### src/rtl/uart_tx_scheduler.sv
// Round-robin scheduler sharing one UART transmitter among NUM_REQ byte sources.
// Define UART_TX_SCHED_FIXED_PRIO_EN for fixed lowest-index-wins priority instead.
module uart_tx_scheduler #(
   parameter int NUM_REQ    = 4,
   parameter int DATA_W     = 8,
   parameter int BIT_CYCLES = 1,
   parameter int FRAME_BITS = 10
) (
   input  logic                      clock,
   input  logic                      resetn,
   input  logic [NUM_REQ-1:0]        req,
   input  logic [NUM_REQ*DATA_W-1:0] req_data,
   output logic [NUM_REQ-1:0]        gnt,
   output logic [DATA_W-1:0]         xmt_data,
   output logic                      load_XMT_datareg,
   output logic                      byte_ready,
   output logic                      t_byte,
   output logic                      busy,
   output logic [2:0]                active_id,
   output logic [2:0]                state_o
);

   localparam int FRAME_CYC = FRAME_BITS * BIT_CYCLES;
   localparam int CNT_W     = (FRAME_CYC > 1) ? $clog2(FRAME_CYC) : 1;
   localparam logic [CNT_W-1:0] CNT_LOAD = CNT_W'(FRAME_CYC - 1);

   typedef enum logic [2:0] {
      IDLE  = 3'd0,
      LOAD  = 3'd1,
      READY = 3'd2,
      START = 3'd3,
      WAIT  = 3'd4
   } state_t;

   state_t              state_q;
   logic [NUM_REQ-1:0]  gnt_q;
   logic [DATA_W-1:0]   xmt_q;
   logic                load_q;
   logic                br_q;
   logic                tb_q;
   logic                busy_q;
   logic [2:0]          id_q;
   logic [2:0]          ptr_q;
   logic [2:0]          ptr_d;
   logic [CNT_W-1:0]    cnt_q;

   logic                win_found;
   logic [2:0]          win_idx;
   logic [DATA_W-1:0]   win_data;

   // Handshake: a requester holds req[i] (and its data slice) until it sees
   // gnt[i] for one cycle; the byte was captured on the edge that raised gnt.
   always_comb begin
      int s;
      win_found = 1'b0;
      win_idx   = '0;
      s         = 0;
      for (int i = 0; i < NUM_REQ; i++) begin
         s = int'(ptr_q) + i;
         if (s >= NUM_REQ) s = s - NUM_REQ;
         for (int j = 0; j < NUM_REQ; j++) begin
            if (!win_found && (s == j) && req[j]) begin
               win_found = 1'b1;
               win_idx   = 3'(j);
            end
         end
      end
   end

   always_comb begin
      win_data = '0;
      for (int j = 0; j < NUM_REQ; j++) begin
         if (win_idx == 3'(j)) win_data = req_data[j*DATA_W +: DATA_W];
      end
   end

   // Fixed priority keeps the search origin pinned at requester 0.
`ifdef UART_TX_SCHED_FIXED_PRIO_EN
   assign ptr_d = '0;
`else
   assign ptr_d = (win_idx == 3'(NUM_REQ - 1)) ? 3'd0 : win_idx + 3'd1;
`endif

   always_ff @(posedge clock or negedge resetn) begin
      if (!resetn) begin
         state_q <= IDLE;
         gnt_q   <= '0;
         xmt_q   <= '0;
         load_q  <= 1'b0;
         br_q    <= 1'b0;
         tb_q    <= 1'b0;
         busy_q  <= 1'b0;
         id_q    <= '0;
         ptr_q   <= '0;
         cnt_q   <= '0;
      end else begin
         case (state_q)
            IDLE: begin
               gnt_q  <= '0;
               load_q <= 1'b0;
               br_q   <= 1'b0;
               tb_q   <= 1'b0;
               if (win_found) begin
                  state_q <= LOAD;
                  xmt_q   <= win_data;
                  id_q    <= win_idx;
                  ptr_q   <= ptr_d;
                  gnt_q   <= NUM_REQ'(1) << win_idx;
                  load_q  <= 1'b1;
                  busy_q  <= 1'b1;
               end
            end
            LOAD: begin
               state_q <= READY;
               gnt_q   <= '0;
               load_q  <= 1'b0;
               br_q    <= 1'b1;
            end
            READY: begin
               state_q <= START;
               tb_q    <= 1'b1;
            end
            START: begin
               state_q <= WAIT;
               br_q    <= 1'b0;
               tb_q    <= 1'b0;
               cnt_q   <= CNT_LOAD;
            end
            WAIT: begin
               // Hold the transmitter for the full serial frame.
               if (cnt_q == '0) begin
                  state_q <= IDLE;
                  busy_q  <= 1'b0;
               end else begin
                  cnt_q <= cnt_q - 1'b1;
               end
            end
            default: begin
               state_q <= IDLE;
               gnt_q   <= '0;
               load_q  <= 1'b0;
               br_q    <= 1'b0;
               tb_q    <= 1'b0;
               busy_q  <= 1'b0;
            end
         endcase
      end
   end

   assign gnt              = gnt_q;
   assign xmt_data         = xmt_q;
   assign load_XMT_datareg = load_q;
   assign byte_ready       = br_q;
   assign t_byte           = tb_q;
   assign busy             = busy_q;
   assign active_id        = id_q;
   assign state_o          = state_q;

endmodule

### config.mk
export PLATFORM = asap7
export DESIGN_NAME = uart_tx_scheduler
export DESIGN_NICKNAME = d
export VERILOG_FILES = /design/src/rtl/uart_tx_scheduler.sv
export SDC_FILE = /design/constraint.sdc
export NUM_CORES = 1
export LEC_CHECK = 0
export BUFFER_PORTS_ARGS = -buffer_cell BUFx2_ASAP7_75t_R
export CAP_MARGIN = 15
export CORE_MARGIN = 1
export CORE_UTILIZATION = 47
export CORNER = WC
export DETAILED_ROUTE_END_ITERATION = 10
export PLACE_DENSITY = 0.76
export SLEW_MARGIN = 40
export SYNTH_ARGS = -nofsm -noshare
export SYNTH_HDL_FRONTEND = slang
export SYNTH_SLANG_ARGS = --single-unit
### constraint.sdc
# times in ps, capacitances in fF
create_clock -name clock -period 374 [get_ports clock]
set_input_delay 74.8 -clock clock [delete_from_list [all_inputs] [get_ports clock]]
set_output_delay 74.8 -clock clock [all_outputs]
set_load 2 [all_outputs]
==> results of run 1 <==
[stage by stage]
| step | power [mW] | hold WS (ps) | cells |
|---|---|---|---|
| floorplan | 0.3221 | 46.55 | 221 |
| global placement | 0.3726 | 83.02 | 331 |
| detailed placement | 0.3753 | 83.06 | 331 |
| CTS | 0.4113 | 16.44 | 341 |
| global route | 0.4331 | 14.59 | 346 |
| finish | 0.4176 | 17.17 | 346 |
[layer usage]
layer / routed length (microns) / track usage
M7: 0 / 0
M6: 0 / 0
M5: 25 / 0.02811
M4: 41 / 0.01511
M3: 252 / 0.1503
M2: 215 / 0.1856
[worst reg2reg max path: cells and delay by family, from the launching register on]
family | cells | stage delay, ps
AND/OR/NAND/NOR | 2 | 117
flip-flops | 1 | 127
AO/OA/AOI/OAI | 3 | 119
[layout make-up]
type | instances | area, sq um | area share
flip-flops and latches | 27 | 10.24 | 0.3105
tie cells | 28 | 1.225 | 0.03715
clock inverters | 1 | 0.08748 | 0.002654
repair buffers | 82 | 6.284 | 0.1906
well taps | 52 | 1.516 | 0.04600
clock buffers | 3 | 0.2187 | 0.006634
inverters | 56 | 2.493 | 0.07563
multi-input cells | 97 | 10.91 | 0.3308
[logic make-up after synthesis]
logic type / count (synthesis) / synth area share
AOI/OAI and AO/OA: 63 / 0.3107
xor gates and xnor gates: 1 / 0.006486
buffers and inverters: 70 / 0.1462
DFF: 27 / 0.4139
other: 2 / 0.003538
and+or+nand+nor: 32 / 0.1191
[cells in the mapped netlist (all sizes together) (2+ instances only)]
library cell  instances
AO21                 17
AOI21                10
NAND2                 6
OA21                  5
INV                  56
OA222                 8
AND2                  5
AND4                  4
AOI22                 8
DFFASRHQN            27
BUF                  14
OAI22                 2
AND3                  3
OAI21                 5
NOR2                  4
OR3                   8
AO32                  3
AO221                 3
[how the worst min path moves through the flow]
| stage | depth (start not counted) | start | to |
|---|---|---|---|
| after floorplan | 0 | resetn | active_id[0] |
| after global placement | 1 | cnt_q[3] | cnt_q[3] |
| after detailed placement | 1 | active_id[1] | active_id[1] |
| after CTS | 3 | req_data[5] | xmt_data[5] |
| after global routing | 3 | req_data[5] | xmt_data[5] |
| final | 3 | req_data[4] | xmt_data[4] |
[report_power, final]
group / internal, mW / switching, mW
Combinational: 0.123 / 0.130
Clock: 0.00778 / 0.0209
Sequential: 0.112 / 0.0242
[state kept, by name, indices dropped and copies added, names as in the netlist]
signal	count
busy	1
byte_ready	1
xmt_data	8
gnt	4
t_byte	1
active_id	2
cnt_q	4
load_XMT_datareg	1
ptr_q	2
state_o	3
[timing repair]
item | in CTS | in global routing
gates resized for setup | 5 | 1
endpoints found under the setup margin | 11 | 11
cloned | 1 | 0
endpoints found under the hold margin | 0 | 7
hold buffers | 0 | 1
setup buffers | 5 | 4
pin swaps | 1 | 4
==> impl_metrics.ini, run 1 <==
[setup_path]
end_kind = register
timing.critical_path.required_ps = 422
crit-reg2reg-launch = ptr_q[1]
r2r.worst_path.cells = 5
capture_point_of_the_critical_path = xmt_data[3]
worstPathBufferInverterCount = 0
path_depth = 5
reg2reg_to = xmt_data[3]
crit_arrival_ps = 441
critPathMaxStageDelay_ps = 127
timing_worst_setup_path_type = reg -> reg
worstPathCellList = AND2x2 -> OA21x2 -> OR3x2 -> OA222x2 -> AOI22x1
cell_type_of_the_slowest_stage_on_the_worst_timing_path = DFFASRHQNx1_ASAP7_75t_R
worstPathMaxFanout = 8
regToRegSetupSlack_ps = -19
worst_path_dominant_cell_family = flip-flops
start_kind = register
setup.worst_path.start = ptr_q[1]

[synth]
synth_cell_types = 30
netlist_instances = 195
synth_area_leader = DFFASRHQNx1_ASAP7_75t_R
synth.avg_cell_area_sq_um = 0.1268
synth-seq-cells = 27
post_synth_instance_area_sq_um = 24.73
post_synth_main_area_contributors = DFFASRHQNx1_ASAP7_75t_R (41%), INVx1_ASAP7_75t_R (9.7%), AO21x1_ASAP7_75t_R (6.0%)
synth_top_area_frac = 0.4139
yosysSeqAreaShare = 0.4139
synth_async_sr_flop_share = 1.000
yosys_warning_count = 1
ys_dominant_reg_cell = DFFASRHQNx1_ASAP7_75t_R

[sta]
hold_violations = 0
post-route-period-util = 1.050
unrepaired_setup_endpoints_after_global_routing = true
worst_slew_pin_slew_ps = 126.7
clock.fmax_mhz = 2548
finalCriticalPeriod_ps = 392.5
setup_viol_count_final = 9
timing.final.ws_setup_ps = -18.52
finClkSkew_ps = 8.804
maxSlewViolCount = 0
timing.max_slew.rel_slack = 0.6040
totalNegativeSetupSlack_ps = -131.1

[detailed_routing]
drt_iter0_markers = 54
wl_per_cell_microns = 1.546
finalWirelength_microns = 535
vias = 2075
firstDrtPassIters = 3
viasPerCell = 5.997
route.detailed.drc = 0
drt.antenna.violating_nets = 0

[grt]
globalRouteTotalUtil = 0.07765
grt_max_degree = 28
first_global_vias = 1928
global_route.overflow_total = 0
wire_length_of_the_first_global_routing_pass_microns = 879

[cells_and_area]
fill_cells = 306
design.final.nets = 333
layout_common_cells = BUFx2_ASAP7_75t_R (76), INVx1_ASAP7_75t_R (53), DFFASRHQNx1_ASAP7_75t_R (27), TIEHIx1_ASAP7_75t_R (27), AO21x1_ASAP7_75t_R (17)
drive_gt1_frac = 0.3878
fin_area_sq_um = 32.97
layout_commonest_cell = BUFx2_ASAP7_75t_R
post_route_core_utilization = 0.6538
antennaDiodeCount = 0
area_growth_pct = 33.31

[placed_design]
hpwlAfterDp_microns = 410.2
placement.cell_area_sq_um = 31.71
final_gp_congestion = 0.5175
dp_worst_setup_slack_ps = -10.28
port_buffers = 58

[power_and_ir_drop]
power.density_cell_area_nw_per_um2 = 12670
worst_ir_drop_vdd_mv = 2.973
p_leak_nw = 303.6

[cts]
clk_pin_slew_worst_paths_ps = 74
tritoncts.num_buffers = 3
htree_num_levels = 1
clkSinkCount = 27
cts_tree = built
cts_root_buffer = BUFx2_ASAP7_75t_R
clk_latency_ps = 78
clock_tree.buffer_depth = 2

[status]
run_status = finished with violations
violations = negative setup slack

[floorplanning]
floorplan.io_pins = 60
initial_utilization = 0.4905
floorplan.die.width_microns = 9.253
fp-row-count = 26
floorplan.die.height_microns = 9.253
core_area_sq_um = 50.42
fp.dieArea_sq_um = 85.62

[worst_hold_path]
min-delay-path-class = in -> reg

[flow_run]
max-cap-violations = 0
Note: power is estimated with default switching activity, not from simulation.
==> run 2, diff against run 1 <==
- CORE_MARGIN: 1 -> 0.75
==> run 2 against run 1 <==
  * The run still ends with negative setup slack unresolved
  * Setup slack improved by 2.7 ps
  * Routed wire length is 5.8% lower
  * Final area increased by 2.7%
  * Worst hold slack worse by 0.59 ps
  * Non-clock buffer count is 9 higher
  * Fmax grew 0.69%
  * Clock power barely moved
  * Flip-flop and latch count stayed put
  * Final cell count up 2.6%
  * Utilization grew 1.2 points
  * Count of clock-buffer cells in the layout is the same
  * Critical path type unchanged
  * Critical endpoint is now xmt_data[5]
  * Largest power group unchanged
==> impl_metrics.ini, run 2 (synthesized netlist as in run 1, its figures left out) <==
[cells_and_area]
fin_area_sq_um = 33.84
design.final.nets = 342
area_growth_pct = 36.85
layout_commonest_cell = BUFx2_ASAP7_75t_R
largest_register_ffs = 8
post_route_core_utilization = 0.6662
layout_common_cells = BUFx2_ASAP7_75t_R (79), INVx1_ASAP7_75t_R (53), DFFASRHQNx1_ASAP7_75t_R (27), TIEHIx1_ASAP7_75t_R (27), AO21x1_ASAP7_75t_R (17)
antennaDiodeCount = 0
drive_gt1_frac = 0.4092

[cts]
cts_tree = built
tritoncts.num_buffers = 3
clock_tree.buffer_depth = 2
clk_latency_ps = 78
cts_root_buffer = BUFx2_ASAP7_75t_R
clkSinkCount = 27
htree_num_levels = 1
clk_pin_slew_worst_paths_ps = 73

[grt]
first_global_vias = 2063
grt_max_degree = 28
global_route.overflow_total = 0
wire_length_of_the_first_global_routing_pass_microns = 837
globalRouteTotalUtil = 0.08456

[floorplanning]
fp.dieArea_sq_um = 76.62
floorplan.io_pins = 60
core_area_sq_um = 50.80
initial_utilization = 0.4868
floorplan.die.width_microns = 8.753
floorplan.die.height_microns = 8.753
fp-row-count = 26

[worst_hold_path]
min-delay-path-class = in -> reg
timing.hold.worst_path_depth = 3

[detailed_routing]
wl_per_cell_microns = 1.420
firstDrtPassIters = 2
finalWirelength_microns = 504
viasPerCell = 5.989
drt_iter0_markers = 51
route.detailed.drc = 0
detail_route.wirelength.m2_microns = 182
routed-wl-m3_microns = 249
drt.antenna.violating_nets = 0
vias = 2126
routed-wl-m4_microns = 40

[flow_run]
max-cap-violations = 0

[sta]
clock.fmax_mhz = 2565
fin_worst_hold_slack_ps = 16.58
timing.max_slew.rel_slack = 0.7171
hold_violations = 0
finalCriticalPeriod_ps = 389.8
setup_viol_count_final = 9
finClkSkew_ps = 8.259
unrepaired_setup_endpoints_after_global_routing = true
worst_slew_pin_slew_ps = 90.52
maxSlewViolCount = 0
timing.final.ws_setup_ps = -15.82
post-route-period-util = 1.042

[status]
violations = negative setup slack
run_status = finished with violations

[placed_design]
final_gp_congestion = 0.5393
placement.cell_area_sq_um = 32.03
hpwlAfterDp_microns = 382.2
port_buffers = 58

[setup_path]
timing_worst_setup_path_type = reg -> reg
start_kind = register
timing.critical_path.required_ps = 424
worstPathCellList = AND2x2 -> OA21x2 -> OR3x2 -> OA222x2 -> AOI22x1
regToRegSetupSlack_ps = -16
end_kind = register
worstPathMaxFanout = 8
critPathMaxStageDelay_ps = 126
crit_arrival_ps = 440
cell_type_of_the_slowest_stage_on_the_worst_timing_path = DFFASRHQNx1_ASAP7_75t_R
r2r.worst_path.cells = 5

[power_and_ir_drop]
p_leak_nw = 318.5
power.density_cell_area_nw_per_um2 = 12560
worst_ir_drop_vdd_mv = 2.444
[run 2: cell count changes in the layout (fill, tap and decap cells not counted), sizes merged]
cell	previous run	this run
BUF	85	94
[run 2: path summary, 6_finish.rpt]
| path | start | end |
|---|---|---|
| min in group asynchronous | resetn | gnt[1] |
| max in group asynchronous | resetn | t_byte |
| max | ptr_q[1] | xmt_data[5] |
| max reg2reg | ptr_q[1] | xmt_data[5] |
| min | req_data[3] | xmt_data[3] |
| min reg2reg | gnt[2] | gnt[2] |
[run 2: metrics by stage]
| step | setup TNS [ps] | power [mW] | setup WS (ps) | instances |
|---|---|---|---|---|
| detailed placement | -110.8 | 0.3782 | -15.06 | 336 |
| floorplan | -70.25 | 0.3221 | -8.782 | 221 |
| global placement | -84.33 | 0.3760 | -10.90 | 336 |
| CTS | -103.4 | 0.4148 | -15.09 | 346 |
| finish | -116.0 | 0.4250 | -15.82 | 355 |
| global route | -244.0 | 0.4450 | -29.72 | 355 |
[run 2: what timing repair did]
action | CTS | global route
setup buffers | 5 | 5
gates cloned | 1 | 0
gates resized for setup | 5 | 8
hold buffers | 0 | 2
setup endpoints to repair | 13 | 13
pin swaps | 0 | 3
endpoints found under the hold margin | 0 | 4
[run 2: area by class of cell]
type	instances	area, sq um
clock buffers	3	0.2187
clock inverters	1	0.08748
fillers	280	16.96
inverters	56	2.493
multi-input cells	97	10.92
flip-flops and latches	27	10.24
well taps	52	1.516
tie cells	28	1.225
repair buffers	91	7.144
[run 2: critical path: cells and delay by family (launching register included)]
family,cells,cell delay (ps)
DFF,1,126
and+or+nand+nor,2,117
AOI/OAI and AO/OA,3,118
[run 2: where the power goes]
part,total [mW],internal [mW],switching (mW)
logic,0.261,0.130,0.131
clock network,0.0286,0.00777,0.0208
registers,0.135,0.112,0.0230
[run 2: metal layers]
metal	up-vias	global-route usage	share of wire
M2	1099	0.1817	0.36
M1	834	-	-
M7	-	0	0
M4	42	0.01718	0.079
M5	0	0.04510	0.062
M3	151	0.1697	0.49
M6	0	0	0
==> run 3, diff against run 2 <==
- CORE_UTILIZATION: 47 -> 45
- CTS_BUF_LIST: unset -> BUFx4_ASAP7_75t_R BUFx8_ASAP7_75t_R
- PLACE_DENSITY: 0.76 -> 0.74
==> run 3 against run 2 <==
  * The run still ends with negative setup slack unresolved
  * Via count is 3.9% lower
  * Die area is 3.7% higher
  * Count of clock-buffer cells in the layout stayed put
  * Combinational power is 5% lower
  * Critical path depth stayed put
  * Largest cell class unchanged
  * Largest power group unchanged
  * Highest routed layer unchanged
==> impl_metrics.ini, run 3 (synthesized netlist as in run 1, its figures left out) <==
[status]
run_status = finished with violations
violations = negative setup slack

[power_and_ir_drop]
worst_ir_drop_vdd_mv = 3.539
p_leak_nw = 303.1
power.density_cell_area_nw_per_um2 = 12640
totalPowerFinal_uw = 414.5

[setup_path]
timing.critical_path.required_ps = 423
crit_arrival_ps = 429
timing_worst_setup_path_type = reg -> reg
crit-reg2reg-launch = ptr_q[1]
r2r.worst_path.cells = 5
setup.worst_path.start = ptr_q[1]
worstPathMaxFanout = 8
start_kind = register
capture_point_of_the_critical_path = xmt_data[4]
end_kind = register
reg2reg_to = xmt_data[4]
regToRegSetupSlack_ps = -6

[floorplanning]
fp-row-count = 27
floorplan.die.height_microns = 8.912
floorplan.die.width_microns = 8.912
core_area_sq_um = 53.93
fp.dieArea_sq_um = 79.42
initial_utilization = 0.4585
floorplan.io_pins = 60

[cells_and_area]
largest_register_ffs = 8
layout_commonest_cell = BUFx2_ASAP7_75t_R
fin_area_sq_um = 32.81
layout_common_cells = BUFx2_ASAP7_75t_R (67), INVx1_ASAP7_75t_R (53), DFFASRHQNx1_ASAP7_75t_R (27), TIEHIx1_ASAP7_75t_R (27), AO21x1_ASAP7_75t_R (17)
drive_gt1_frac = 0.3806
fill_cells = 303
post_layout_nonfiller_instances = 343
area_growth_pct = 32.66
antennaDiodeCount = 0
design.final.nets = 328

[sta]
worst_slew_pin_slew_ps = 128.5
setup_viol_count_final = 8
finalCriticalPeriod_ps = 379.9
timing.final.ws_setup_ps = -5.914
hold_violations = 0
timing.max_slew.rel_slack = 0.5984
finClkSkew_ps = 4.828
clock.fmax_mhz = 2632
maxSlewViolCount = 0
post-route-period-util = 1.016
unrepaired_setup_endpoints_after_global_routing = true

[flow_run]
max-cap-violations = 0

[grt]
first_global_vias = 1945
globalRouteTotalUtil = 0.08071
wire_length_of_the_first_global_routing_pass_microns = 825
grt_max_degree = 28
global_route.overflow_total = 0

[placed_design]
port_buffers = 58
placement.cell_area_sq_um = 31.78
dp_worst_setup_slack_ps = -7.012
final_gp_congestion = 0.5568
dp.cells = 332
hpwlAfterDp_microns = 384.7

[cts]
cts_tree = built
clk_pin_slew_worst_paths_ps = 41
holdBufCountCts = 0
clock_tree.buffer_depth = 2
tritoncts.num_buffers = 3
htree_num_levels = 1
cts_root_buffer = BUFx4_ASAP7_75t_R
clkSinkCount = 27
clk_latency_ps = 78

[detailed_routing]
vias = 2043
firstDrtPassIters = 4
viasPerCell = 5.956
drt.antenna.violating_nets = 0
finalWirelength_microns = 492
route.detailed.drc = 0
wl_per_cell_microns = 1.434
drt_iter0_markers = 42

[worst_hold_path]
min-delay-path-class = in -> async
[run 3: report_power, final]
part | total [mW] | internal (mW) | switching (mW)
combinational | 0.248 | 0.120 | 0.127
clock | 0.0320 | 0.0120 | 0.0200
sequential | 0.135 | 0.112 | 0.0228
total | 0.415 | 0.244 | 0.170
[run 3: how the worst min path moves through the flow]
stage                    to  slack (ps)  cells past startpoint
6_report           ptr_q[0]           2                      1
5_1_grt            ptr_q[0]           4                      1
4_1_cts        active_id[1]          23                      1
3_5_place_dp   active_id[1]          83                      1
3_3_place_gp         gnt[3]          82                      1
2_1_floorplan  active_id[0]          47                      0
[run 3: layout make-up]
class	instances	area, sq um	share of cell area
Tap cell	54	1.575	0.04800
Multi-Input combinational cell	97	10.92	0.3329
Tie cell	28	1.225	0.03733
Sequential cell	27	10.24	0.3120
Timing Repair Buffer	77	5.992	0.1827
Inverter	56	2.493	0.07600
Clock buffer	3	0.3062	0.009333
Clock inverter	1	0.05832	0.001778
[run 3: metrics by stage]
| stage | hold WS (ps) | utilization | setup TNS, ps |
|---|---|---|---|
| 2_1_floorplan | 46.55 | - | -70.25 |
| 6_report | 2.210 | 0.6083 | -29.08 |
| 4_1_cts | 23.02 | 0.6042 | -12.24 |
| 3_5_place_dp | 83.38 | 0.5893 | -57.86 |
| 3_3_place_gp | 82.48 | 0.5893 | -36.55 |
| 5_1_grt | 4.062 | 0.6083 | -101.3 |
[run 3: worst max-delay path: stages, from the launching register on]
cell and delay (ps):
DFFASRHQNx1_ASAP7_75t_R 117, AND2x2_ASAP7_75t_R 46, OA21x2_ASAP7_75t_R 38, OR3x2_ASAP7_75t_R 70, OA222x2_ASAP7_75t_R 57, AOI22x1_ASAP7_75t_R 21
[run 3: per-layer routing]
layer | part of all wire | global-route usage | vias to the layer above | wire [microns]
M7 | 0 | 0 | - | 0
M6 | 0 | 0 | 0 | 0
M5 | 0.065 | 0.03744 | 0 | 32
M4 | 0.12 | 0.01997 | 39 | 60
M3 | 0.45 | 0.1553 | 150 | 222
M2 | 0.36 | 0.1829 | 1048 | 177
M1 | - | - | 806 | -
[run 3: repair_timing]
| action | 4_1_cts | 5_1_grt |
|---|---|---|
| endpoints found under the setup margin | 11 | 12 |
| gates cloned | 1 | 0 |
| resized for setup | 3 | 4 |
| pin swaps | 0 | 3 |
| setup buffers | 4 | 2 |
